This design was run with modified .lib files in place of the original ASAP7 PDK's. Gate delays, capacitances and power were changed (see the excerpt below), so these are not the results of the original ASAP7. The PDK's .lef, .gds and wire RC files are unchanged.

===== config.mk =====
export PLATFORM = asap7
export DESIGN_NAME = tl_a_arbiter
export DESIGN_NICKNAME = d
export VERILOG_FILES = /design/src/rtl/tl_a_arbiter.sv
export SDC_FILE = /design/constraint.sdc
export NUM_CORES = 1
export LEC_CHECK = 0
export BC_NLDM_LIB_FILES = /design/modified/asap7sc7p5t_AO_RVT_FF_nldm_211120.lib /design/modified/asap7sc7p5t_INVBUF_RVT_FF_nldm_220122.lib /design/modified/asap7sc7p5t_OA_RVT_FF_nldm_211120.lib /design/modified/asap7sc7p5t_SIMPLE_RVT_FF_nldm_211120.lib /design/modified/asap7sc7p5t_SEQ_RVT_FF_nldm_220123.lib
export BUFFER_PORTS_ARGS = -buffer_cell BUFx3_ASAP7_75t_R
export CAP_MARGIN = 5
export CELL_PAD_IN_SITES_DETAIL_PLACEMENT = 0
export CELL_PAD_IN_SITES_GLOBAL_PLACEMENT = 1
export CORE_AREA = 1 1 18.2 18.4
export CORNER = BC
export CTS_BUF_LIST = BUFx8_ASAP7_75t_R
export CTS_CLUSTER_SIZE = 28
export DETAILED_ROUTE_END_ITERATION = 10
export DIE_AREA = 0 0 19.2 19.4
export GPL_TIMING_DRIVEN = 0
export PLACE_DENSITY_LB_ADDON = 0.25
export RECOVER_POWER = 50
export SLEW_MARGIN = 40
export SYNTH_ARGS = -nofsm -noshare
export SYNTH_HDL_FRONTEND = slang
export SYNTH_SLANG_ARGS = --single-unit

===== constraint.sdc =====
# times in ps, capacitances in fF
create_clock -name clock -period 710 [get_ports clock]
set_input_delay 71 -clock clock [delete_from_list [all_inputs] [get_ports clock]]
set_output_delay 71 -clock clock [all_outputs]
set_load 0.5 [all_outputs]

===== src/rtl/tl_a_arbiter.sv =====
// TileLink A-channel arbiter: round-robin N:1 pass-through with burst lock.
// Ports:
//   clock, reset       rising-edge clock, synchronous active-high reset
//   in_valid/in_ready  per-requester A-channel handshake
//   in_opcode/param/size/source/address/data  packed per-requester fields
//   out_valid/out_ready and out_* fields       to downstream enqueue port
//   out_grant          index of the requester currently granted
//   size_err           sticky: a first beat with size > MAX_SIZE was accepted
module tl_a_arbiter #(
    parameter int N          = 4,
    parameter int BEAT_SHIFT = 3,
    parameter int MAX_SIZE   = 6
) (
    input  logic              clock,
    input  logic              reset,
    input  logic [N-1:0]      in_valid,
    output logic [N-1:0]      in_ready,
    input  logic [3*N-1:0]    in_opcode,
    input  logic [3*N-1:0]    in_param,
    input  logic [4*N-1:0]    in_size,
    input  logic [2*N-1:0]    in_source,
    input  logic [32*N-1:0]   in_address,
    input  logic [64*N-1:0]   in_data,
    output logic              out_valid,
    input  logic              out_ready,
    output logic [2:0]        out_opcode,
    output logic [2:0]        out_param,
    output logic [3:0]        out_size,
    output logic [3:0]        out_source,
    output logic [31:0]       out_address,
    output logic [63:0]       out_data,
    output logic [1:0]        out_grant,
    output logic              size_err
);

    localparam logic [1:0] IDLE  = 2'd0;
    localparam logic [1:0] HOLD  = 2'd1;
    localparam logic [1:0] BURST = 2'd2;

    logic [1:0] state_q, state_d;
    logic [1:0] rr_q, rr_d;
    logic [2:0] cnt_q, cnt_d;
    logic [1:0] grant_q, grant_d;
    logic       size_err_q, size_err_d;

    logic [1:0] sel;
    logic       found;
    logic [2:0] idx;
    logic [1:0] grant;
    logic [1:0] g_source;
    logic       fire;
    logic [3:0] size_clip;
    logic [3:0] shamt;
    logic [4:0] beats;
    logic [2:0] cnt_init;
    logic       multi;
    logic [1:0] rr_next;

    // Rotating priority search starting at rr, wrapping modulo N.
    always_comb begin
        sel   = rr_q;
        found = 1'b0;
        idx   = '0;
        for (int k = 0; k < N; k++) begin
            idx = {1'b0, rr_q} + 3'(k);
            if (idx >= 3'(N)) idx = idx - 3'(N);
            for (int i = 0; i < N; i++) begin
                if (!found && idx == 3'(i) && in_valid[i]) begin
                    sel   = 2'(i);
                    found = 1'b1;
                end
            end
        end
    end

    assign grant = (state_q == IDLE) ? sel : grant_q;

    always_comb begin
        out_valid   = 1'b0;
        out_opcode  = '0;
        out_param   = '0;
        out_size    = '0;
        g_source    = '0;
        out_address = '0;
        out_data    = '0;
        for (int i = 0; i < N; i++) begin
            if (grant == 2'(i)) begin
                out_valid   = in_valid[i];
                out_opcode  = in_opcode[3*i +: 3];
                out_param   = in_param[3*i +: 3];
                out_size    = in_size[4*i +: 4];
                g_source    = in_source[2*i +: 2];
                out_address = in_address[32*i +: 32];
                out_data    = in_data[64*i +: 64];
            end
        end
    end

    // Locked (non-IDLE) states hand ready to the owner even while it idles.
    always_comb begin
        in_ready = '0;
        for (int i = 0; i < N; i++) begin
            in_ready[i] = out_ready && (grant == 2'(i)) &&
                          ((state_q != IDLE) || in_valid[i]);
        end
    end

    assign out_source = {grant, g_source};
    assign out_grant  = grant;
    assign size_err   = size_err_q;
    assign fire       = out_valid && out_ready;

    // Beat count of the message offered on its first beat.
    assign size_clip = (out_size > 4'(MAX_SIZE)) ? 4'(MAX_SIZE) : out_size;
    assign multi     = (out_opcode == 3'd0 || out_opcode == 3'd1) &&
                       (size_clip > 4'(BEAT_SHIFT));
    assign shamt     = size_clip - 4'(BEAT_SHIFT);
    assign beats     = 5'd1 << shamt;
    assign cnt_init  = 3'(beats - 5'd2);
    assign rr_next   = (grant == 2'(N-1)) ? 2'd0 : grant + 2'd1;

    always_comb begin
        state_d    = state_q;
        rr_d       = rr_q;
        cnt_d      = cnt_q;
        grant_d    = grant_q;
        size_err_d = size_err_q;
        case (state_q)
            IDLE, HOLD: begin
                if (fire) begin
                    grant_d    = grant;
                    size_err_d = size_err_q || (out_size > 4'(MAX_SIZE));
                    if (multi) begin
                        state_d = BURST;
                        cnt_d   = cnt_init;
                    end else begin
                        state_d = IDLE;
                        rr_d    = rr_next;
                    end
                end else if (out_valid) begin
                    state_d = HOLD;
                    grant_d = grant;
                end
            end
            BURST: begin
                if (fire) begin
                    if (cnt_q == 3'd0) begin
                        state_d = IDLE;
                        rr_d    = rr_next;
                    end else begin
                        cnt_d = cnt_q - 3'd1;
                    end
                end
            end
            default: state_d = IDLE;
        endcase
    end

    always_ff @(posedge clock) begin
        if (reset) begin
            state_q    <= IDLE;
            rr_q       <= '0;
            cnt_q      <= '0;
            grant_q    <= '0;
            size_err_q <= 1'b0;
        end else begin
            state_q    <= state_d;
            rr_q       <= rr_d;
            cnt_q      <= cnt_d;
            grant_q    <= grant_d;
            size_err_q <= size_err_d;
        end
    end

endmodule


===== asap7_excerpts/config.mk =====
# From asap7/config.mk (excerpt)
# A value set with ?= is a default, which the design's own settings replace.
export DONT_USE_CELLS          = *x1p*_ASAP7* *xp*_ASAP7*
export DONT_USE_CELLS          += SDF* ICG*
export MIN_ROUTING_LAYER       ?= M2
export MIN_CLK_ROUTING_LAYER   ?= M4
export MAX_ROUTING_LAYER       ?= M7

===== asap7_excerpts/tech.lef =====
# From asap7/lef/asap7_tech_1x_201209.lef (excerpt)
LAYER M2
  TYPE ROUTING ;
  DIRECTION HORIZONTAL ;
  WIDTH 0.018 ;
  PITCH 0.045 0.036 ;
END M2
LAYER M3
  TYPE ROUTING ;
  DIRECTION VERTICAL ;
  PITCH 0.036 ;
  WIDTH 0.018 ;
END M3
LAYER M4
  TYPE ROUTING ;
  DIRECTION HORIZONTAL ;
  PITCH 0.048 ;
  WIDTH 0.024 ;
END M4
LAYER M5
  TYPE ROUTING ;
  DIRECTION VERTICAL ;
  PITCH 0.048 ;
  WIDTH 0.024 ;
END M5
LAYER M6
  TYPE ROUTING ;
  DIRECTION HORIZONTAL ;
  PITCH 0.064 ;
  WIDTH 0.032 ;
END M6
LAYER M7
  TYPE ROUTING ;
  DIRECTION VERTICAL ;
  PITCH 0.064 ;
  WIDTH 0.032 ;
  TYPE ROUTING ;
  DIRECTION VERTICAL ;
END M7
# From asap7/lef/asap7sc7p5t_28_R_1x_220121a.lef (excerpt)
SITE asap7sc7p5t
  CLASS CORE ;
  SIZE 0.054 BY 0.270 ;
END asap7sc7p5t

===== asap7_excerpts/setRC.tcl =====
# From asap7/setRC.tcl (excerpt)
# kohm/um and fF/um, for estimates until the routed wires are extracted.
set_layer_rc -layer M2 -resistance 4.62311E-02 -capacitance 1.84542E-01
set_layer_rc -layer M3 -resistance 3.63251E-02 -capacitance 1.53955E-01
set_layer_rc -layer M4 -resistance 2.03083E-02 -capacitance 1.89434E-01
set_layer_rc -layer M5 -resistance 1.93005E-02 -capacitance 1.71593E-01
set_layer_rc -layer M6 -resistance 1.18619E-02 -capacitance 1.76146E-01
set_layer_rc -layer M7 -resistance 1.25311E-02 -capacitance 1.47030E-01
set_wire_rc -signal -resistance 3.23151E-02 -capacitance 1.73323E-01
set_wire_rc -clock -resistance 5.13971E-02 -capacitance 1.44549E-01

===== asap7_excerpts/modified/cells.lib =====
/* Modified .lib (not the original ASAP7 values) */
/* Excerpt of the modified library that the flow read. Cells: for some kinds of gate, the type with
   the most instances after synthesis (run 1). It also covers part of the worst setup path after
   synthesis (run 1). Delay tables are given for some arcs of that path, cut to the rows and columns
   near its slews and loads. Of an arc's conditions, only those that set its delay on the path are
   kept. Further tables are examples, with their first few index points only. All files have the
   units and conditions of the first. Other cells, attributes and tables are omitted. */
/* /design/modified/asap7sc7p5t_AO_RVT_FF_nldm_211120.lib (modified) */
library (asap7sc7p5t_AO_RVT_FF_nldm_211120) {
  delay_model : table_lookup;
  capacitive_load_unit (1,ff);
  leakage_power_unit : "1pW";
  time_unit : "1ps";
  voltage_unit : "1V";
  input_threshold_pct_fall : 50;
  input_threshold_pct_rise : 50;
  nom_voltage : 0.77;
  output_threshold_pct_fall : 50;
  output_threshold_pct_rise : 50;
  slew_lower_threshold_pct_fall : 10;
  slew_lower_threshold_pct_rise : 10;
  slew_upper_threshold_pct_fall : 90;
  slew_upper_threshold_pct_rise : 90;
  lu_table_template (delay_template_7x7_x1) {
    variable_1 : input_net_transition;
    variable_2 : total_output_net_capacitance;
  }
  power_lut_template (power_template_7x7_x1) {
    variable_1 : input_transition_time;
    variable_2 : total_output_net_capacitance;
  }
  cell (AO21x1_ASAP7_75t_R) {
    area : 0.08748;
    leakage_power () {
      value : 88.5763;
    }
    pin (Y) {
      direction : output;
      function : "(A1 * A2) + (B)";
      timing () {
        related_pin : "B";
        timing_sense : positive_unate;
        timing_type : combinational;
        when : "(!A1 * A2)";
        cell_fall (delay_template_7x7_x1) {
          index_1 ("10, 20, 40, 80");
          index_2 ("0.72, 1.44, 2.88");
          values ( \
            "26.2441, 29.8052, 35.9686", \
            "29.6486, 33.245, 39.4455", \
            "34.9056, 38.6395, 44.9675", \
            "42.7565, 46.6692, 53.2078" \
          );
        }
      }
      internal_power () {
        related_pin : "B";
        when : "(!A1 * !A2)";
        rise_power (power_template_7x7_x1) {
          index_1 ("5, 10");
          index_2 ("0.72, 1.44, 2.88");
          values ( \
            "0.1283, 0.134336, 0.13957", \
            "0.122139, 0.127106, 0.132524" \
          );
        }
      }
    }
    pin (A1) {
      direction : input;
      capacitance : 0.644808;
    }
    pin (A2) {
      direction : input;
      capacitance : 0.65954;
    }
    pin (B) {
      direction : input;
      capacitance : 0.659842;
    }
  }
}
/* /design/modified/asap7sc7p5t_INVBUF_RVT_FF_nldm_220122.lib (modified) */
library (asap7sc7p5t_INVBUF_RVT_FF_nldm_211120) {
  lu_table_template (delay_template_7x7_x1) {
    variable_1 : input_net_transition;
    variable_2 : total_output_net_capacitance;
  }
  cell (BUFx2_ASAP7_75t_R) {
    area : 0.0729;
    leakage_power () {
      value : 194.832;
    }
    pin (Y) {
      direction : output;
      function : "A";
    }
    pin (A) {
      direction : input;
      capacitance : 0.490486;
    }
  }
  cell (BUFx3_ASAP7_75t_R) {
    area : 0.08748;
    pin (Y) {
      direction : output;
      function : "A";
      timing () {
        related_pin : "A";
        timing_sense : positive_unate;
        timing_type : combinational;
        cell_fall (delay_template_7x7_x1) {
          index_1 ("20, 40, 80");
          index_2 ("5.76, 11.52");
          values ( \
            "34.7614, 42.6538", \
            "42.6869, 50.7345", \
            "53.7838, 62.0202" \
          );
        }
      }
    }
    pin (A) {
      direction : input;
      capacitance : 0.589486;
    }
  }
  cell (INVx1_ASAP7_75t_R) {
    area : 0.04374;
    leakage_power () {
      value : 34.8993;
    }
    pin (Y) {
      direction : output;
      function : "!A";
      timing () {
        related_pin : "A";
        timing_sense : negative_unate;
        timing_type : combinational;
        cell_rise (delay_template_7x7_x1) {
          index_1 ("5, 10, 20");
          index_2 ("0.72, 1.44, 2.88");
          values ( \
            "6.02323, 8.31348, 12.7982", \
            "7.73729, 10.2637, 14.7282", \
            "10.163, 13.5189, 18.8069" \
          );
        }
      }
    }
    pin (A) {
      direction : input;
      capacitance : 0.704227;
    }
  }
}
/* /design/modified/asap7sc7p5t_OA_RVT_FF_nldm_211120.lib (modified) */
library (asap7sc7p5t_OA_RVT_FF_nldm_211120) {
  lu_table_template (delay_template_7x7_x1) {
    variable_1 : input_net_transition;
    variable_2 : total_output_net_capacitance;
  }
  power_lut_template (power_template_7x7_x1) {
    variable_1 : input_transition_time;
    variable_2 : total_output_net_capacitance;
  }
  cell (OA21x2_ASAP7_75t_R) {
    area : 0.10206;
    leakage_power () {
      value : 172.854;
    }
    pin (Y) {
      direction : output;
      function : "(A1 * B) + (A2 * B)";
      timing () {
        related_pin : "A2";
        timing_sense : positive_unate;
        timing_type : combinational;
        cell_fall (delay_template_7x7_x1) {
          index_1 ("10, 20, 40");
          index_2 ("1.44, 2.88");
          values ( \
            "34.9299, 39.5788", \
            "40.6597, 45.3312", \
            "49.6186, 54.4847" \
          );
        }
      }
      internal_power () {
        related_pin : "B";
        when : "(!A1 * A2)";
        rise_power (power_template_7x7_x1) {
          index_1 ("5, 10, 20");
          index_2 ("1.44, 2.88, 5.76");
          values ( \
            "0.260898, 0.272972, 0.286426", \
            "0.253809, 0.265081, 0.279251", \
            "0.248094, 0.25616, 0.261129" \
          );
        }
      }
    }
    pin (A1) {
      direction : input;
      capacitance : 0.525603;
    }
    pin (A2) {
      direction : input;
      capacitance : 0.551216;
    }
    pin (B) {
      direction : input;
      capacitance : 0.540873;
    }
  }
}
/* /design/modified/asap7sc7p5t_SIMPLE_RVT_FF_nldm_211120.lib (modified) */
library (asap7sc7p5t_SIMPLE_RVT_FF_nldm_250407) {
  lu_table_template (delay_template_7x7) {
    variable_1 : input_net_transition;
    variable_2 : total_output_net_capacitance;
  }
  power_lut_template (power_template_7x7) {
    variable_1 : input_transition_time;
    variable_2 : total_output_net_capacitance;
  }
  cell (AND3x1_ASAP7_75t_R) {
    area : 0.08748;
    cell_leakage_power : 83.827;
    leakage_power () {
      value : 83.827;
    }
    pin (Y) {
      direction : output;
      function : "(A * B * C)";
      timing () {
        related_pin : "B";
        timing_sense : positive_unate;
        timing_type : combinational;
        cell_fall (delay_template_7x7) {
          index_1 ("10, 20, 40, 80");
          index_2 ("0.72, 1.44, 2.88");
          values ( \
            "21.7408, 25.0952, 31.2062", \
            "26.3855, 29.8234, 36.0084", \
            "32.756, 36.3206, 42.5945", \
            "41.4052, 45.2099, 51.6771" \
          );
        }
      }
      internal_power () {
        related_pin : "C";
        rise_power (power_template_7x7) {
          index_1 ("5, 10");
          index_2 ("0.72, 1.44");
          values ( \
            "0.362125, 0.371959", \
            "0.351447, 0.361175" \
          );
        }
      }
    }
    pin (A) {
      direction : input;
      capacitance : 0.516124;
    }
    pin (B) {
      direction : input;
      capacitance : 0.483833;
    }
    pin (C) {
      direction : input;
      capacitance : 0.509879;
    }
  }
  cell (MAJx2_ASAP7_75t_R) {
    area : 0.13122;
    cell_leakage_power : 244.909;
    leakage_power () {
      value : 244.909;
    }
    pin (Y) {
      direction : output;
      function : "(A * B) + (A * C) + (B * C)";
      timing () {
        related_pin : "A";
        timing_sense : positive_unate;
        timing_type : combinational;
        cell_rise (delay_template_7x7) {
          index_1 ("5, 10");
          index_2 ("1.44, 2.88, 5.76");
          values ( \
            "23.779, 27.458, 33.7516", \
            "25.8457, 29.519, 35.7972" \
          );
        }
      }
    }
    pin (A) {
      direction : input;
      capacitance : 0.448861;
    }
    pin (B) {
      direction : input;
      capacitance : 0.850476;
    }
    pin (C) {
      direction : input;
      capacitance : 0.732401;
    }
  }
  cell (NAND2x1_ASAP7_75t_R) {
    area : 0.08748;
    cell_leakage_power : 113.185;
    leakage_power () {
      value : 113.185;
    }
    pin (Y) {
      direction : output;
      function : "(!A) + (!B)";
      timing () {
        related_pin : "A";
        timing_sense : negative_unate;
        timing_type : combinational;
        cell_fall (delay_template_7x7) {
          index_1 ("20, 40");
          index_2 ("1.44, 2.88, 5.76, 11.52");
          values ( \
            "18.6269, 25.2463, 37.0761, 59.7765", \
            "22.213, 30.1905, 43.6946, 67.5455" \
          );
        }
      }
    }
    pin (A) {
      direction : input;
      capacitance : 0.820025;
    }
    pin (B) {
      direction : input;
      capacitance : 0.821218;
    }
  }
  cell (NOR2x1_ASAP7_75t_R) {
    area : 0.08748;
    cell_leakage_power : 55.0475;
    leakage_power () {
      value : 55.0475;
    }
    pin (Y) {
      direction : output;
      function : "(!A * !B)";
      timing () {
        related_pin : "A";
        timing_sense : negative_unate;
        timing_type : combinational;
        cell_rise (delay_template_7x7) {
          index_1 ("5, 10, 20");
          index_2 ("0.72, 1.44, 2.88");
          values ( \
            "10.2966, 13.1634, 18.7704", \
            "12.1461, 15.1044, 20.7394", \
            "14.5289, 18.0559, 24.3174" \
          );
        }
      }
    }
    pin (A) {
      direction : input;
      capacitance : 0.947813;
    }
    pin (B) {
      direction : input;
      capacitance : 0.960645;
    }
  }
  cell (OR2x2_ASAP7_75t_R) {
    area : 0.08748;
    cell_leakage_power : 226.414;
    leakage_power () {
      value : 226.414;
    }
    pin (Y) {
      direction : output;
      function : "(A) + (B)";
    }
    pin (A) {
      direction : input;
      capacitance : 0.522448;
    }
    pin (B) {
      direction : input;
      capacitance : 0.520558;
    }
  }
  cell (OR4x2_ASAP7_75t_R) {
    area : 0.11664;
    pin (Y) {
      direction : output;
      function : "(A) + (B) + (C) + (D)";
      timing () {
        related_pin : "D";
        timing_sense : positive_unate;
        timing_type : combinational;
        cell_fall (delay_template_7x7) {
          index_1 ("10, 20");
          index_2 ("1.44, 2.88, 5.76");
          values ( \
            "58.6648, 64.5975, 74.0822", \
            "61.3192, 67.2489, 76.7404" \
          );
        }
      }
    }
    pin (A) {
      direction : input;
      capacitance : 0.597827;
    }
    pin (B) {
      direction : input;
      capacitance : 0.558713;
    }
    pin (C) {
      direction : input;
      capacitance : 0.556632;
    }
    pin (D) {
      direction : input;
      capacitance : 0.573041;
    }
  }
  cell (XNOR2x2_ASAP7_75t_R) {
    area : 0.16038;
    cell_leakage_power : 183.694;
    leakage_power () {
      value : 183.694;
    }
    pin (Y) {
      direction : output;
      function : "(A * B) + (!A * !B)";
      timing () {
        related_pin : "A";
        timing_sense : non_unate;
        timing_type : combinational;
        cell_rise (delay_template_7x7) {
          index_1 ("5, 10");
          index_2 ("1.44, 2.88");
          values ( \
            "23.2235, 25.763", \
            "24.5176, 27.0631" \
          );
        }
      }
    }
    pin (A) {
      direction : input;
      capacitance : 0.952371;
    }
    pin (B) {
      direction : input;
      capacitance : 0.892619;
    }
  }
}
/* /design/modified/asap7sc7p5t_SEQ_RVT_FF_nldm_220123.lib (modified) */
library (asap7sc7p5t_SEQ_RVT_FF_nldm_220123) {
  lu_table_template (delay_template_7x7) {
    variable_1 : input_net_transition;
    variable_2 : total_output_net_capacitance;
  }
  cell (DFFHQNx1_ASAP7_75t_R) {
    area : 0.2916;
    leakage_power () {
      value : 284.819;
    }
    pin (QN) {
      direction : output;
      function : "IQN";
      timing () {
        related_pin : "CLK";
        timing_sense : non_unate;
        timing_type : rising_edge;
        cell_rise (delay_template_7x7) {
          index_1 ("5, 10, 20");
          index_2 ("1.44, 2.88, 5.76");
          values ( \
            "40.7948, 46.7862, 56.8145", \
            "42.4812, 48.4794, 58.5302", \
            "45.3475, 51.3378, 61.3677" \
          );
        }
      }
    }
    pin (CLK) {
      direction : input;
      capacitance : 0.52201;
    }
    pin (D) {
      direction : input;
      capacitance : 0.62135;
    }
    ff (IQN,IQNN) {
      clocked_on : "CLK";
      next_state : "!D";
    }
  }
}

(results with the modified .lib)
After elaboration in Yosys (flattened, before gate mapping)
Index checks and enable logic that the tools add are counted. Widths: inputs -> output; s select.

Word-level logic and storage cells: 211. Output and inout port bits: 118. Bits in registers: 10.

Reductions and logical operators: 79. Equal/unequal tests: 25. Mux-type cells: 84. Add/subtract/negate cells: 11. Shifts and indexed selects: 1. $lt $le $gt $ge: 6.

Operator list (number): $mux 64 (4); $mux 32 (4); $mux 2 (33); $mux 3 (16); $logic_and 1x1->1 (41); $eq 3x2->1 const B (8); $mux 4 (5); $mux 1 (19); $logic_not 3->1 (6); $eq 3x1->1 const B (5); $logic_not 1->1 (15); $ne 2x2->1 const B (6); $reduce_and 5->1 (2); $ge 3x3->1 const B (3); $sub 3x3->3 const B (3); $pmux 2 s2 (2); $add 2x2->3 const B (2); $eq 2x2->1 const B (3); $logic_or 1x1->1 (6); $pmux 3 s2 (1); $reduce_bool 2->1 (3); $eq 2x1->1 const B (2); $gt 4x2->1 const B (1); $gt 4x3->1 const B (1); other kinds (13) (15).

Logic depth before layout (Yosys ltp)
Gate-level depths: netlist (run 1).

Word-level depth: 79. Mapped depth: 13.

Worst setup path before layout (run 1)
No wires, ideal clock.

Path kind: flip-flop to output port. From: register state_q[1]. To: output out_address[10]. Arrival: 480.6 ps. Path buffers: 5. Path slack: 158.4 ps. Stages on the path, launching flop included: 12. Cell sequence: DFFHQNx1 > NAND2x1 > AO21x1 > OR4x2 > BUFx3 > BUFx2 > BUFx2 > BUFx2 > BUFx2 > AND3x1 > AO21x1 > OA21x2.

Cells in the longest elaborated chain, start to end: 7. Elaborated cells on any way between the ends: 10. Classes of those cells: 3 x eq/ne; 5 x mux; 2 x reduce/logical.

RTL lines: from (decl) (line 40) `logic [1:0] state_q, state_d;`; from (signal assigned) (line 167) `state_q <= state_d;`; $logic_not 2->1 * (line 76) `assign grant = (state_q == IDLE) ? sel : grant_q;`; $mux 2 * (line 76); $logic_not 2->1 (line 87) `if (grant == 2'(i)) begin`; $mux 32 (3 in series) (line 87); $mux 32 * (line 87); to (decl) (line 30) `output logic [31:0] out_address,`.

Every way passes the cells marked *; elsewhere a longest branch is shown, timed or not.

Final worst setup path (run 1)
From: register rr_q[1]. To: output out_address[21].

Cells in the longest elaborated chain, start to end: 71. Elaborated cells on any way between the ends: 117. Classes of those cells: 7 x add/sub; 4 x order compare; 15 x eq/ne; 40 x mux; 51 x reduce/logical.

RTL lines: from (decl) (line 41) `logic [1:0] rr_q, rr_d;`; from (signal assigned) (line 168) `rr_q <= rr_d;`; $sub 2x3->3 or $ge 2x3->1 (tied branches) (line 66) `if (idx >= 3'(N)) idx = idx - 3'(N);`; $mux 3 (line 66); $logic_not 3->1 (line 68) `if (!found && idx == 3'(i) && in_valid[i]) begin`; $logic_and 1x1->1 (line 68); $mux 1 (line 68); $logic_not 1->1 (line 68); $logic_and 1x1->1 (2 in series) (line 68); $mux 1 (line 68); [... 51 more ...]; $mux 1 (line 68); $logic_not 1->1 (line 68); $logic_and 1x1->1 (2 in series) (line 68); $mux 2 * (line 68); $mux 2 * (line 76); $logic_not 2->1 (line 87); $mux 32 (3 in series) (line 87); $mux 32 * (line 87).

Marks and branches as above.

Cells and area after synthesis (run 1), for the excerpt's cell types
Cells by type: AND3x1 (number 216, total area 18.896 um^2); AO21x1 (number 212, total area 18.546 um^2); OR2x2 (number 106, total area 9.273 um^2); OA21x2 (number 102, total area 10.410 um^2); BUFx2 (number 99, total area 7.217 um^2); INVx1 (number 18, total area 0.787 um^2); NAND2x1 (number 15, total area 1.312 um^2); DFFHQNx1 (number 10, total area 2.916 um^2); NOR2x1 (number 4, total area 0.350 um^2); BUFx3 (number 3, total area 0.262 um^2); XNOR2x2 (number 1, total area 0.160 um^2); MAJx2 (number 1, total area 0.131 um^2); OR4x2 (number 1, total area 0.117 um^2); other types (18) (number 65, total area 8.558 um^2); all cells (number 853, total area 78.936 um^2).

Slew, load and delay along the worst setup path after synthesis (run 1)
No wires, ideal clock.

Path kind: flip-flop to output port. Clock arrival at the launching flip-flop: 0.0 ps.

Arc by arc: DFFHQNx1 (pins CLK->QN, edges rise->rise, input transition 0.0 ps, fanout 6, load capacitance 4.02 fF, cell delay 49.1 ps, output arrival 49.1 ps); NAND2x1 (pins A->Y, edges rise->fall, input transition 35.5 ps, fanout 8, load capacitance 5.27 fF, cell delay 40.0 ps, output arrival 89.1 ps); AO21x1 (pins B->Y, edges fall->fall, input transition 59.6 ps, fanout 1, load capacitance 0.57 fF, cell delay 38.0 ps, output arrival 127.0 ps); OR4x2 (pins D->Y, edges fall->fall, input transition 12.4 ps, fanout 5, load capacitance 3.56 fF, cell delay 67.5 ps, output arrival 194.5 ps); BUFx3 (pins A->Y, edges fall->fall, input transition 32.0 ps, fanout 10, load capacitance 6.71 fF, cell delay 40.9 ps, output arrival 235.4 ps); BUFx2 (pins A->Y, edges fall->fall, input transition 24.5 ps, fanout 10, load capacitance 4.84 fF, cell delay 39.5 ps, output arrival 274.9 ps); BUFx2 (pins A->Y, edges fall->fall, input transition 25.4 ps, fanout 10, load capacitance 4.84 fF, cell delay 39.8 ps, output arrival 314.7 ps); BUFx2 (pins A->Y, edges fall->fall, input transition 25.4 ps, fanout 10, load capacitance 4.87 fF, cell delay 39.9 ps, output arrival 354.6 ps); BUFx2 (pins A->Y, edges fall->fall, input transition 25.5 ps, fanout 10, load capacitance 4.75 fF, cell delay 39.7 ps, output arrival 394.3 ps); AND3x1 (pins B->Y, edges fall->fall, input transition 25.1 ps, fanout 1, load capacitance 0.66 fF, cell delay 27.7 ps, output arrival 422.1 ps); AO21x1 (pins B->Y, edges fall->fall, input transition 11.1 ps, fanout 1, load capacitance 0.55 fF, cell delay 25.8 ps, output arrival 447.9 ps); OA21x2 (pins A2->Y, edges fall->fall, input transition 11.4 ps, fanout 1, load capacitance 0.50 fF, cell delay 32.7 ps, output arrival 480.6 ps).

Arrival: 480.6 ps. Required time: 639.0 ps. Path slack: 158.4 ps.

(results with the modified .lib)
==> impl_metrics.py, run 1 <==
metrics = {
    "run_status": {
        "run_status": "complete, no violations",
    },
    "synth": {
        "post-synth-top-area-fraction_pct": 23.9,
        "ys_ff_latch": 10,
        "synth_largest_area_cell": "AND3x1_ASAP7_75t_R",
        "post_synth_main_area_contributors": "AND3x1_ASAP7_75t_R, AO21x1_ASAP7_75t_R, OA21x2_ASAP7_75t_R",
        "asyncSetResetFlopFracSynth_pct": 0,
        "synth_area_um2": 78.9,
        "synth_fp_nets": 1292,
        "synthCells": 853,
        "avgSynthCellArea_um2": 0.0925,
        "netlist-cell-type-count": 31,
        "ys_warn_count": 1,
        "seq_area_frac_synth_pct": 3.69,
        "dominantRegCellSynth": "DFFHQNx1_ASAP7_75t_R",
    },
    "floorplan": {
        "floorplan.io_pins": 557,
        "initial_standard_cell_utilization_of_the_core_pct": 26.6,
        "die_x_um": 19.2,
        "fp-row-count": 64,
        "die_height_um": 19.4,
        "die_area_um2": 372,
        "core_um2": 297,
    },
    "placement": {
        "gp_congestion": 0.631,
        "portBuffers": 554,
        "detailed_place.area_um2": 131,
        "dp_hpwl_um": 3630,
    },
    "critical_path": {
        "worstPathRequired_ps": 639,
        "most_repeated_library_cell_on_the_critical_path": "BUFx2_ASAP7_75t_R",
        "crit_path_max_incr_delay_ps": 68,
        "slowest_stage": "OR4x2_ASAP7_75t_R",
        "worst-path-buf-inv": 6,
        "critical_path.cell_chain": "BUFx6f, AND2x2, AO32x1, OR4x2, BUFx2, BUFx2, BUFx3, BUFx2, AND3x1, AO21x1, OA21x2, BUFx3",
        "path_class": "register to output port",
        "crit_arrival_ps": 610,
        "cp-end-kind": "output port",
        "path_max_fanout": 19,
        "critical_path.startpoint_type": "register",
        "critical_path.top_delay_family": "buffers and inverters",
    },
    "grt": {
        "gr-usage-m2_pct": 24.9,
        "globalRoute.totalOverflow": 0,
        "fraction_of_m4_tracks_used_by_global_routing_pct": 9.16,
        "vias_in_the_first_global_route": 10200,
        "globalRoutem3Util_pct": 23.2,
        "grt_pass1_wl_um": 5980,
        "grtUsageTotal_pct": 13.0,
        "grt-busiest-layer": "M2",
        "grt_start_max_net_pins": 12,
    },
    "sta": {
        "max_slew_violation_count": 0,
        "max_slew_margin_pct": 70.2,
        "skew_ps": 1.21,
        "setup_viol": 0,
        "timing.fmax_mhz": 1470,
        "rsz0062_at_grt": "false",
        "worst_pin_slew_ps": 95.3,
        "final.hold.worst_slack_ps": 46.2,
        "timing.final.crit_period_ps": 681,
        "post-route-period-util_pct": 95.9,
        "fin_setup_tns_ps": 0,
        "hold_viol": 0,
    },
    "routing": {
        "antenna_left": 0,
        "totalWireLength_um": 4230,
        "routed-via-count": 10600,
        "drt_first_pass_iters": 4,
        "wl_per_cell_um": 2.75,
        "via_density": 6.91,
        "drt-initial-drc-count": 161,
        "post_detailed_route_drc_marker_count": 0,
    },
    "clock_network": {
        "cts_hold_repair.buffers": 0,
        "numCtsBuffers": 3,
        "clock_latency_ps": 54,
        "cts_tree": "built",
        "h_tree_depth": 1,
        "cts_root_buf": "BUFx8_ASAP7_75t_R",
        "max-clock-path-buffers": 2,
        "cts.reportedPaths.clkPinSlew_ps": 14,
        "post-cts-setup-buffers": 0,
        "clock_sinks": 10,
    },
    "finish": {
        "antenna_cells_inserted": 0,
        "syn_to_final_growth_pct": 66.0,
        "design.final.nets": 1850,
        "layout.cell_area.non_filler_um2": 131,
        "post_route_cells_drive_above_1_share_pct": 63.1,
    },
    "min_path": {
        "hold_class": "input port to register",
    },
    "flow_run": {
        "max_cap_viol_count": 0,
    },
}
[layout make-up]
type | count | area [um^2]
Fill cell | 1848 | 166
Multi-Input combinational cell | 720 | 67.3
Timing Repair Buffer | 554 | 48.0
Buffer | 104 | 7.76
Tap cell | 128 | 3.73
Sequential cell | 10 | 2.92
Inverter | 18 | 0.787
Clock buffer | 3 | 0.525
[through the flow]
| step | instances | util [%] | setup WS (ps) |
|---|---|---|---|
| floorplan | 853 | - | 158 |
| global placement | 1535 | 44.2 | 29.4 |
| detailed placement | 1535 | 44.2 | 25.5 |
| CTS | 1538 | 44.4 | 1.01 |
| global route | 1537 | 44.1 | 9.60 |
| finish | 1537 | 44.1 | 29.2 |
[cells in the final DEF (no fill, tap or decap), drive strengths merged]
cell / n
INV: 18
BUF: 661
OR3: 2
AOI22: 2
AO221: 8
OA21: 102
AND3: 216
NOR2: 4
OR2: 106
AOI221: 3
AOI21: 9
AO22: 1
NOR3: 1
AOI211: 4
DFFHQN: 10
OR4: 3
MAJ: 1
OAI22: 1
AND2: 9
XNOR2: 1
AO211: 4
AND5: 1
AO21: 212
AND4: 9
OA211: 3
AO32: 2
NAND2: 16
[registers in the layout, indices dropped and copies added (netlist names)]
signal / cells
grant_q: 2
state_q: 2
cnt_q: 3
rr_q: 2
size_err: 1
[cell families (layout without fill, tap and decap cells)]
kind of cell	count (synthesis)	after routing	synth area share, %
XOR/XNOR	1	1	0.203
buffers and inverters	123	679	11.0
adder cells (fa/ha/maj)	1	1	0.166
AO/OA/AOI/OAI	351	351	43.8
flip-flops	10	10	3.69
AND/OR/NAND/NOR	367	367	41.1
[final timing paths]
path	startpoint	end	slack, ps	cells past startpoint
worst min-delay path	reset	size_err	46	2
worst max-delay path	rr_q[1]	out_address[21]	29	12
worst min register to register	size_err	size_err	47	1
worst max register to register	rr_q[1]	rr_q[0]	135	13
[routing by layer]
layer	up-vias	routed length (um)
M4	282	752
M6	0	0
M7	-	0
M1	4187	-
M2	5200	1380
M3	951	1700
M5	0	399
[cells in the mapped netlist, types with 2 or more instances]
cell	count
DFFHQNx1_ASAP7_75t_R	10
OR2x2_ASAP7_75t_R	106
AND2x2_ASAP7_75t_R	9
OA211x2_ASAP7_75t_R	3
AND4x1_ASAP7_75t_R	9
BUFx2_ASAP7_75t_R	99
OR4x1_ASAP7_75t_R	2
AND3x1_ASAP7_75t_R	216
INVx1_ASAP7_75t_R	18
AOI22x1_ASAP7_75t_R	2
AO21x1_ASAP7_75t_R	212
AO211x2_ASAP7_75t_R	4
OA21x2_ASAP7_75t_R	102
AOI21x1_ASAP7_75t_R	9
OR3x1_ASAP7_75t_R	2
AOI211x1_ASAP7_75t_R	4
AOI221x1_ASAP7_75t_R	3
NAND2x1_ASAP7_75t_R	15
AO221x1_ASAP7_75t_R	8
BUFx3_ASAP7_75t_R	3
NOR2x1_ASAP7_75t_R	4
BUFx6f_ASAP7_75t_R	3
AO32x1_ASAP7_75t_R	2
[repair_timing]
action                                  CTS  global route
endpoints found under the setup margin   80            80
gates resized for setup                   1             1
pin swaps                                 0             0
Power of run 1 is not shown: default switching activity piles up to over one toggle a cycle in this logic, so the estimate is an artifact.
==> inputs of run 2 (changes only) <==
Settings changed: MAX_ROUTING_LAYER set to M5.
(results with the modified .lib)
==> run 2 against run 1 <==
First-iteration DRC count is 53% higher. Via count is 0.68% higher. Clock skew hardly changed. Register-to-register slack worse by 19 ps. Final area hardly changed.
==> impl_metrics.py, run 2 (synthesized netlist as in run 1, its figures left out) <==
metrics = {
    "min_path": {
        "worstHoldPathCells": 2,
        "worst_hold_path.endpoint": "size_err",
        "hp-start": "reset",
        "hold_class": "input port to register",
    },
    "routing": {
        "drt_first_pass_iters": 3,
        "wl_per_cell_um": 2.76,
        "drt-initial-drc-count": 246,
        "totalWireLength_um": 4240,
        "routed-via-count": 10700,
        "post_detailed_route_drc_marker_count": 0,
        "via_density": 6.96,
        "antenna_left": 0,
    },
    "clock_network": {
        "clock_sinks": 10,
        "max-clock-path-buffers": 2,
        "cts_root_buf": "BUFx8_ASAP7_75t_R",
        "cts_tree": "built",
        "cts.reportedPaths.clkPinSlew_ps": 14,
        "clock_latency_ps": 54,
        "h_tree_depth": 1,
        "numCtsBuffers": 3,
        "post-cts-setup-buffers": 0,
    },
    "critical_path": {
        "startpoint": "rr_q[1]",
        "worstRegToRegCells": 13,
        "path_max_fanout": 10,
        "crit_arrival_ps": 620,
        "rrSetupSlack_ps": 116,
        "end_of_the_worst_register_to_register_path": "rr_q[0]",
        "critical_path.startpoint_type": "register",
        "path_class": "register to output port",
        "regToRegStartpoint": "rr_q[1]",
        "worstPathRequired_ps": 639,
        "cp-end-kind": "output port",
    },
    "sta": {
        "post-route-period-util_pct": 97.3,
        "worst_pin_slew_ps": 93.5,
        "rsz0062_at_grt": "false",
        "setup_viol": 0,
        "timing.final.crit_period_ps": 691,
        "max_slew_violation_count": 0,
        "skew_ps": 1.17,
        "worst_slack_ps": 19.1,
        "timing.fmax_mhz": 1450,
        "max_slew_margin_pct": 70.8,
        "fin_setup_tns_ps": 0,
        "hold_viol": 0,
    },
    "run_status": {
        "run_status": "complete, no violations",
    },
    "floorplan": {
        "die_height_um": 19.4,
        "die_x_um": 19.2,
        "initial_standard_cell_utilization_of_the_core_pct": 26.6,
        "die_area_um2": 372,
        "floorplan.io_pins": 557,
        "fp-row-count": 64,
        "core_um2": 297,
    },
    "finish": {
        "antenna_cells_inserted": 0,
        "syn_to_final_growth_pct": 66.1,
        "leading_cell_types_in_the_layout_fill_and_taps_excluded": "BUFx3_ASAP7_75t_R, AND3x1_ASAP7_75t_R, AO21x1_ASAP7_75t_R",
        "max_reg_flops": 3,
        "post_route_cells_drive_above_1_share_pct": 63.1,
        "largest_register": "cnt_q",
        "layout_commonest_cell": "BUFx3_ASAP7_75t_R",
        "design.final.nets": 1850,
    },
    "grt": {
        "globalRoute.totalOverflow": 0,
        "vias_in_the_first_global_route": 10200,
        "grtUsageTotal_pct": 16.9,
        "grt_pass1_wl_um": 5980,
        "grt_start_max_net_pins": 12,
    },
    "placement": {
        "portBuffers": 554,
        "placement_setup_slack_ps": 25.4,
        "gp_congestion": 0.707,
        "dp_hpwl_um": 3630,
    },
    "flow_run": {
        "max_cap_viol_count": 0,
    },
}
## run 2: repair_timing
item	in CTS	in global routing
resized for setup	1	1
pin swaps	0	0
hold buffers	0	0
endpoints found under the setup margin	80	80
## run 2: metal layers
layer | track usage (%) | up-vias | wire length, um
M1 | - | 4187 | -
M2 | 26.9 | 5274 | 1500
M3 | 23.9 | 945 | 1740
M4 | 6.97 | 286 | 638
M5 | 6.09 | 0 | 366
M6 | - | 0 | 0
M7 | - | - | 0
## run 2: area by class of cell
cell class	instances	area [um^2]
well taps	128	3.73
flip-flops and latches	10	2.92
multi-input cells	720	67.3
inverters	18	0.787
plain buffers	104	7.68
repair buffers	554	48.1
fillers	1849	166
clock buffers	3	0.525
## run 2: how the worst max path moves through the flow
stage,end,slack [ps]
3_5_place_dp,out_data[62],25
5_1_grt,out_address[21],1
2_1_floorplan,out_address[10],158
3_3_place_gp,out_address[3],29
6_report,out_address[21],19
4_1_cts,out_data[62],0.9
## run 2: worst max-delay path, stage by stage, from the launching register on
cell	delay, ps
DFFHQNx1_ASAP7_75t_R	41
BUFx6f_ASAP7_75t_R	28
AND2x2_ASAP7_75t_R	29
AO32x1_ASAP7_75t_R	35
OR4x2_ASAP7_75t_R	68
NAND2x1_ASAP7_75t_R	42
BUFx2_ASAP7_75t_R	56
BUFx2_ASAP7_75t_R	58
BUFx2_ASAP7_75t_R	54
BUFx2_ASAP7_75t_R	53
AO21x1_ASAP7_75t_R	35
OA21x2_ASAP7_75t_R	34
BUFx3_ASAP7_75t_R	22
## run 2: stage by stage
stage               cell area (um^2)  hold slack (ps)  cells  util [%]
detailed placement               131             46.6   1535      44.2
CTS                              132             45.6   1538      44.4
floorplan                       78.9             44.8    853         -
global placement                 131             46.3   1535      44.2
global route                     131             48.3   1537      44.2
finish                           131             46.0   1537      44.2
Power of run 2 is left out for the same reason.
==> inputs of run 3 (changes only) <==
Settings changed: BUFFER_PORTS_ARGS -buffer_cell BUFx3_ASAP7_75t_R to -buffer_cell BUFx4_ASAP7_75t_R, CORE_AREA 1 1 18.2 18.4 to 1 1 18.1 18.3, DIE_AREA 0 0 19.2 19.4 to 0 0 19.1 19.3.
Clock period 710 ps to 800 ps, I/O delays scaled along.
(results with the modified .lib)
==> run 3 against run 2 <==
Cell count unchanged. Count of clock-buffer cells in the layout increased by 1. Critical path depth unchanged. Wire length increased by 1.8%. Worst hold slack improved by 0.56 ps.
==> impl_metrics.py, run 3 (synthesized netlist as in run 1, its figures left out) <==
metrics = {
    "run_status": {
        "run_status": "complete, no violations",
    },
    "grt": {
        "globalRoute.totalOverflow": 0,
        "grt_pass1_wl_um": 6030,
        "fraction_of_m4_tracks_used_by_global_routing_pct": 8.62,
        "grt-busiest-layer": "M2",
        "globalRoutem3Util_pct": 24.7,
        "vias_in_the_first_global_route": 10200,
        "gr-usage-m2_pct": 26.8,
        "grtUsageTotal_pct": 17.4,
        "grt_start_max_net_pins": 12,
    },
    "placement": {
        "gp_congestion": 0.691,
        "portBuffers": 554,
        "detailed_place.area_um2": 139,
        "dp_hpwl_um": 3690,
    },
    "floorplan": {
        "die_area_um2": 369,
        "fp-row-count": 63,
        "die_height_um": 19.3,
        "initial_standard_cell_utilization_of_the_core_pct": 27.2,
        "die_x_um": 19.1,
        "core_um2": 290,
        "floorplan.io_pins": 557,
    },
    "finish": {
        "syn_to_final_growth_pct": 76.9,
        "largest_register": "cnt_q",
        "post_route_cells_drive_above_1_share_pct": 63.1,
        "max_reg_flops": 3,
        "antenna_cells_inserted": 0,
        "layout_commonest_cell": "BUFx4_ASAP7_75t_R",
        "layout.cell_area.non_filler_um2": 140,
        "leading_cell_types_in_the_layout_fill_and_taps_excluded": "BUFx4_ASAP7_75t_R, AND3x1_ASAP7_75t_R, AO21x1_ASAP7_75t_R",
        "design.final.nets": 1851,
    },
    "critical_path": {
        "path_class": "register to output port",
        "critical_path.cell_chain": "NAND2x1, AO21x1, OR4x2, BUFx2, BUFx2, BUFx2, BUFx2, BUFx2, AND3x1, AO21x1, OA21x2, BUFx4",
        "worst-path-buf-inv": 6,
        "critical_path.startpoint_type": "register",
        "most_repeated_library_cell_on_the_critical_path": "BUFx2_ASAP7_75t_R",
        "worstPathRequired_ps": 720,
        "crit_arrival_ps": 663,
        "crit_path_max_incr_delay_ps": 68,
        "cp-end-kind": "output port",
        "slowest_stage": "OR4x2_ASAP7_75t_R",
        "critical_path.top_delay_family": "buffers and inverters",
        "path_max_fanout": 10,
    },
    "routing": {
        "via_density": 6.99,
        "totalWireLength_um": 4320,
        "post_detailed_route_drc_marker_count": 0,
        "drt-initial-drc-count": 173,
        "routed-via-count": 10800,
        "drt_first_pass_iters": 4,
        "antenna_left": 0,
        "wl_per_cell_um": 2.81,
    },
    "sta": {
        "max_slew_margin_pct": 70.4,
        "timing.final.crit_period_ps": 743,
        "hold_viol": 0,
        "max_slew_violation_count": 0,
        "timing.fmax_mhz": 1350,
        "setup_viol": 0,
        "post-route-period-util_pct": 92.9,
        "skew_ps": 1.23,
        "fin_setup_tns_ps": 0,
        "rsz0062_at_grt": "false",
        "final.hold.worst_slack_ps": 46.6,
        "worst_pin_slew_ps": 94.7,
    },
    "clock_network": {
        "cts_root_buf": "BUFx8_ASAP7_75t_R",
        "post_cts_resized": 0,
        "h_tree_depth": 1,
        "cts_hold_repair.buffers": 0,
        "max-clock-path-buffers": 2,
        "numCtsBuffers": 3,
        "cts_tree": "built",
        "clock_latency_ps": 54,
        "cts.reportedPaths.clkPinSlew_ps": 14,
        "clock_sinks": 10,
        "post-cts-setup-buffers": 0,
    },
    "flow_run": {
        "max_cap_viol_count": 0,
    },
    "min_path": {
        "hold_class": "register to register",
    },
}
-- run 3: final cells by class --
type / count / area [um^2]
timing repair buffer: 554 / 56.5
clock buffer: 4 / 0.700
sequential: 10 / 2.92
fill: 1735 / 151
buffer: 105 / 7.74
inverter: 18 / 0.787
multi-input combinational: 720 / 67.3
tap: 126 / 3.67
-- run 3: metal layers --
metal / up-vias / routed length [um]
M7: - / 0
M6: 0 / 0
M5: 0 / 370
M4: 285 / 683
M3: 954 / 1780
M2: 5322 / 1480
M1: 4190 / -
-- run 3: final timing paths --
path,startpoint,to,slack [ps],depth (start not counted)
setup reg to reg,state_q[1],rr_q[0],199,12
setup / recovery,state_q[1],out_data[26],57,12
hold / removal,size_err,size_err,47,1
hold reg to reg,size_err,size_err,47,1
-- run 3: per-stage QoR --
stage	setup slack [ps]	cells	utilization, %
after global routing	31.5	1537	48.1
after detailed placement	81.1	1533	47.9
after floorplan	233	853	-
after global placement	82.4	1533	47.9
final	56.8	1537	48.1
after CTS	59.4	1537	48.2
-- run 3: worst reg2reg max path, stage delays in order, from the launching register on --
cell and delay [ps]:
DFFHQNx1_ASAP7_75t_R 55, NAND2x1_ASAP7_75t_R 46, AO21x1_ASAP7_75t_R 42, OR4x2_ASAP7_75t_R 68, NAND2x1_ASAP7_75t_R 41, BUFx2_ASAP7_75t_R 58, AO221x1_ASAP7_75t_R 53, AOI22x1_ASAP7_75t_R 22
OR4x1_ASAP7_75t_R 53, BUFx2_ASAP7_75t_R 44, AO221x1_ASAP7_75t_R 44, OA211x2_ASAP7_75t_R 50, BUFx2_ASAP7_75t_R 26
Power of run 3 is left out for the same reason.
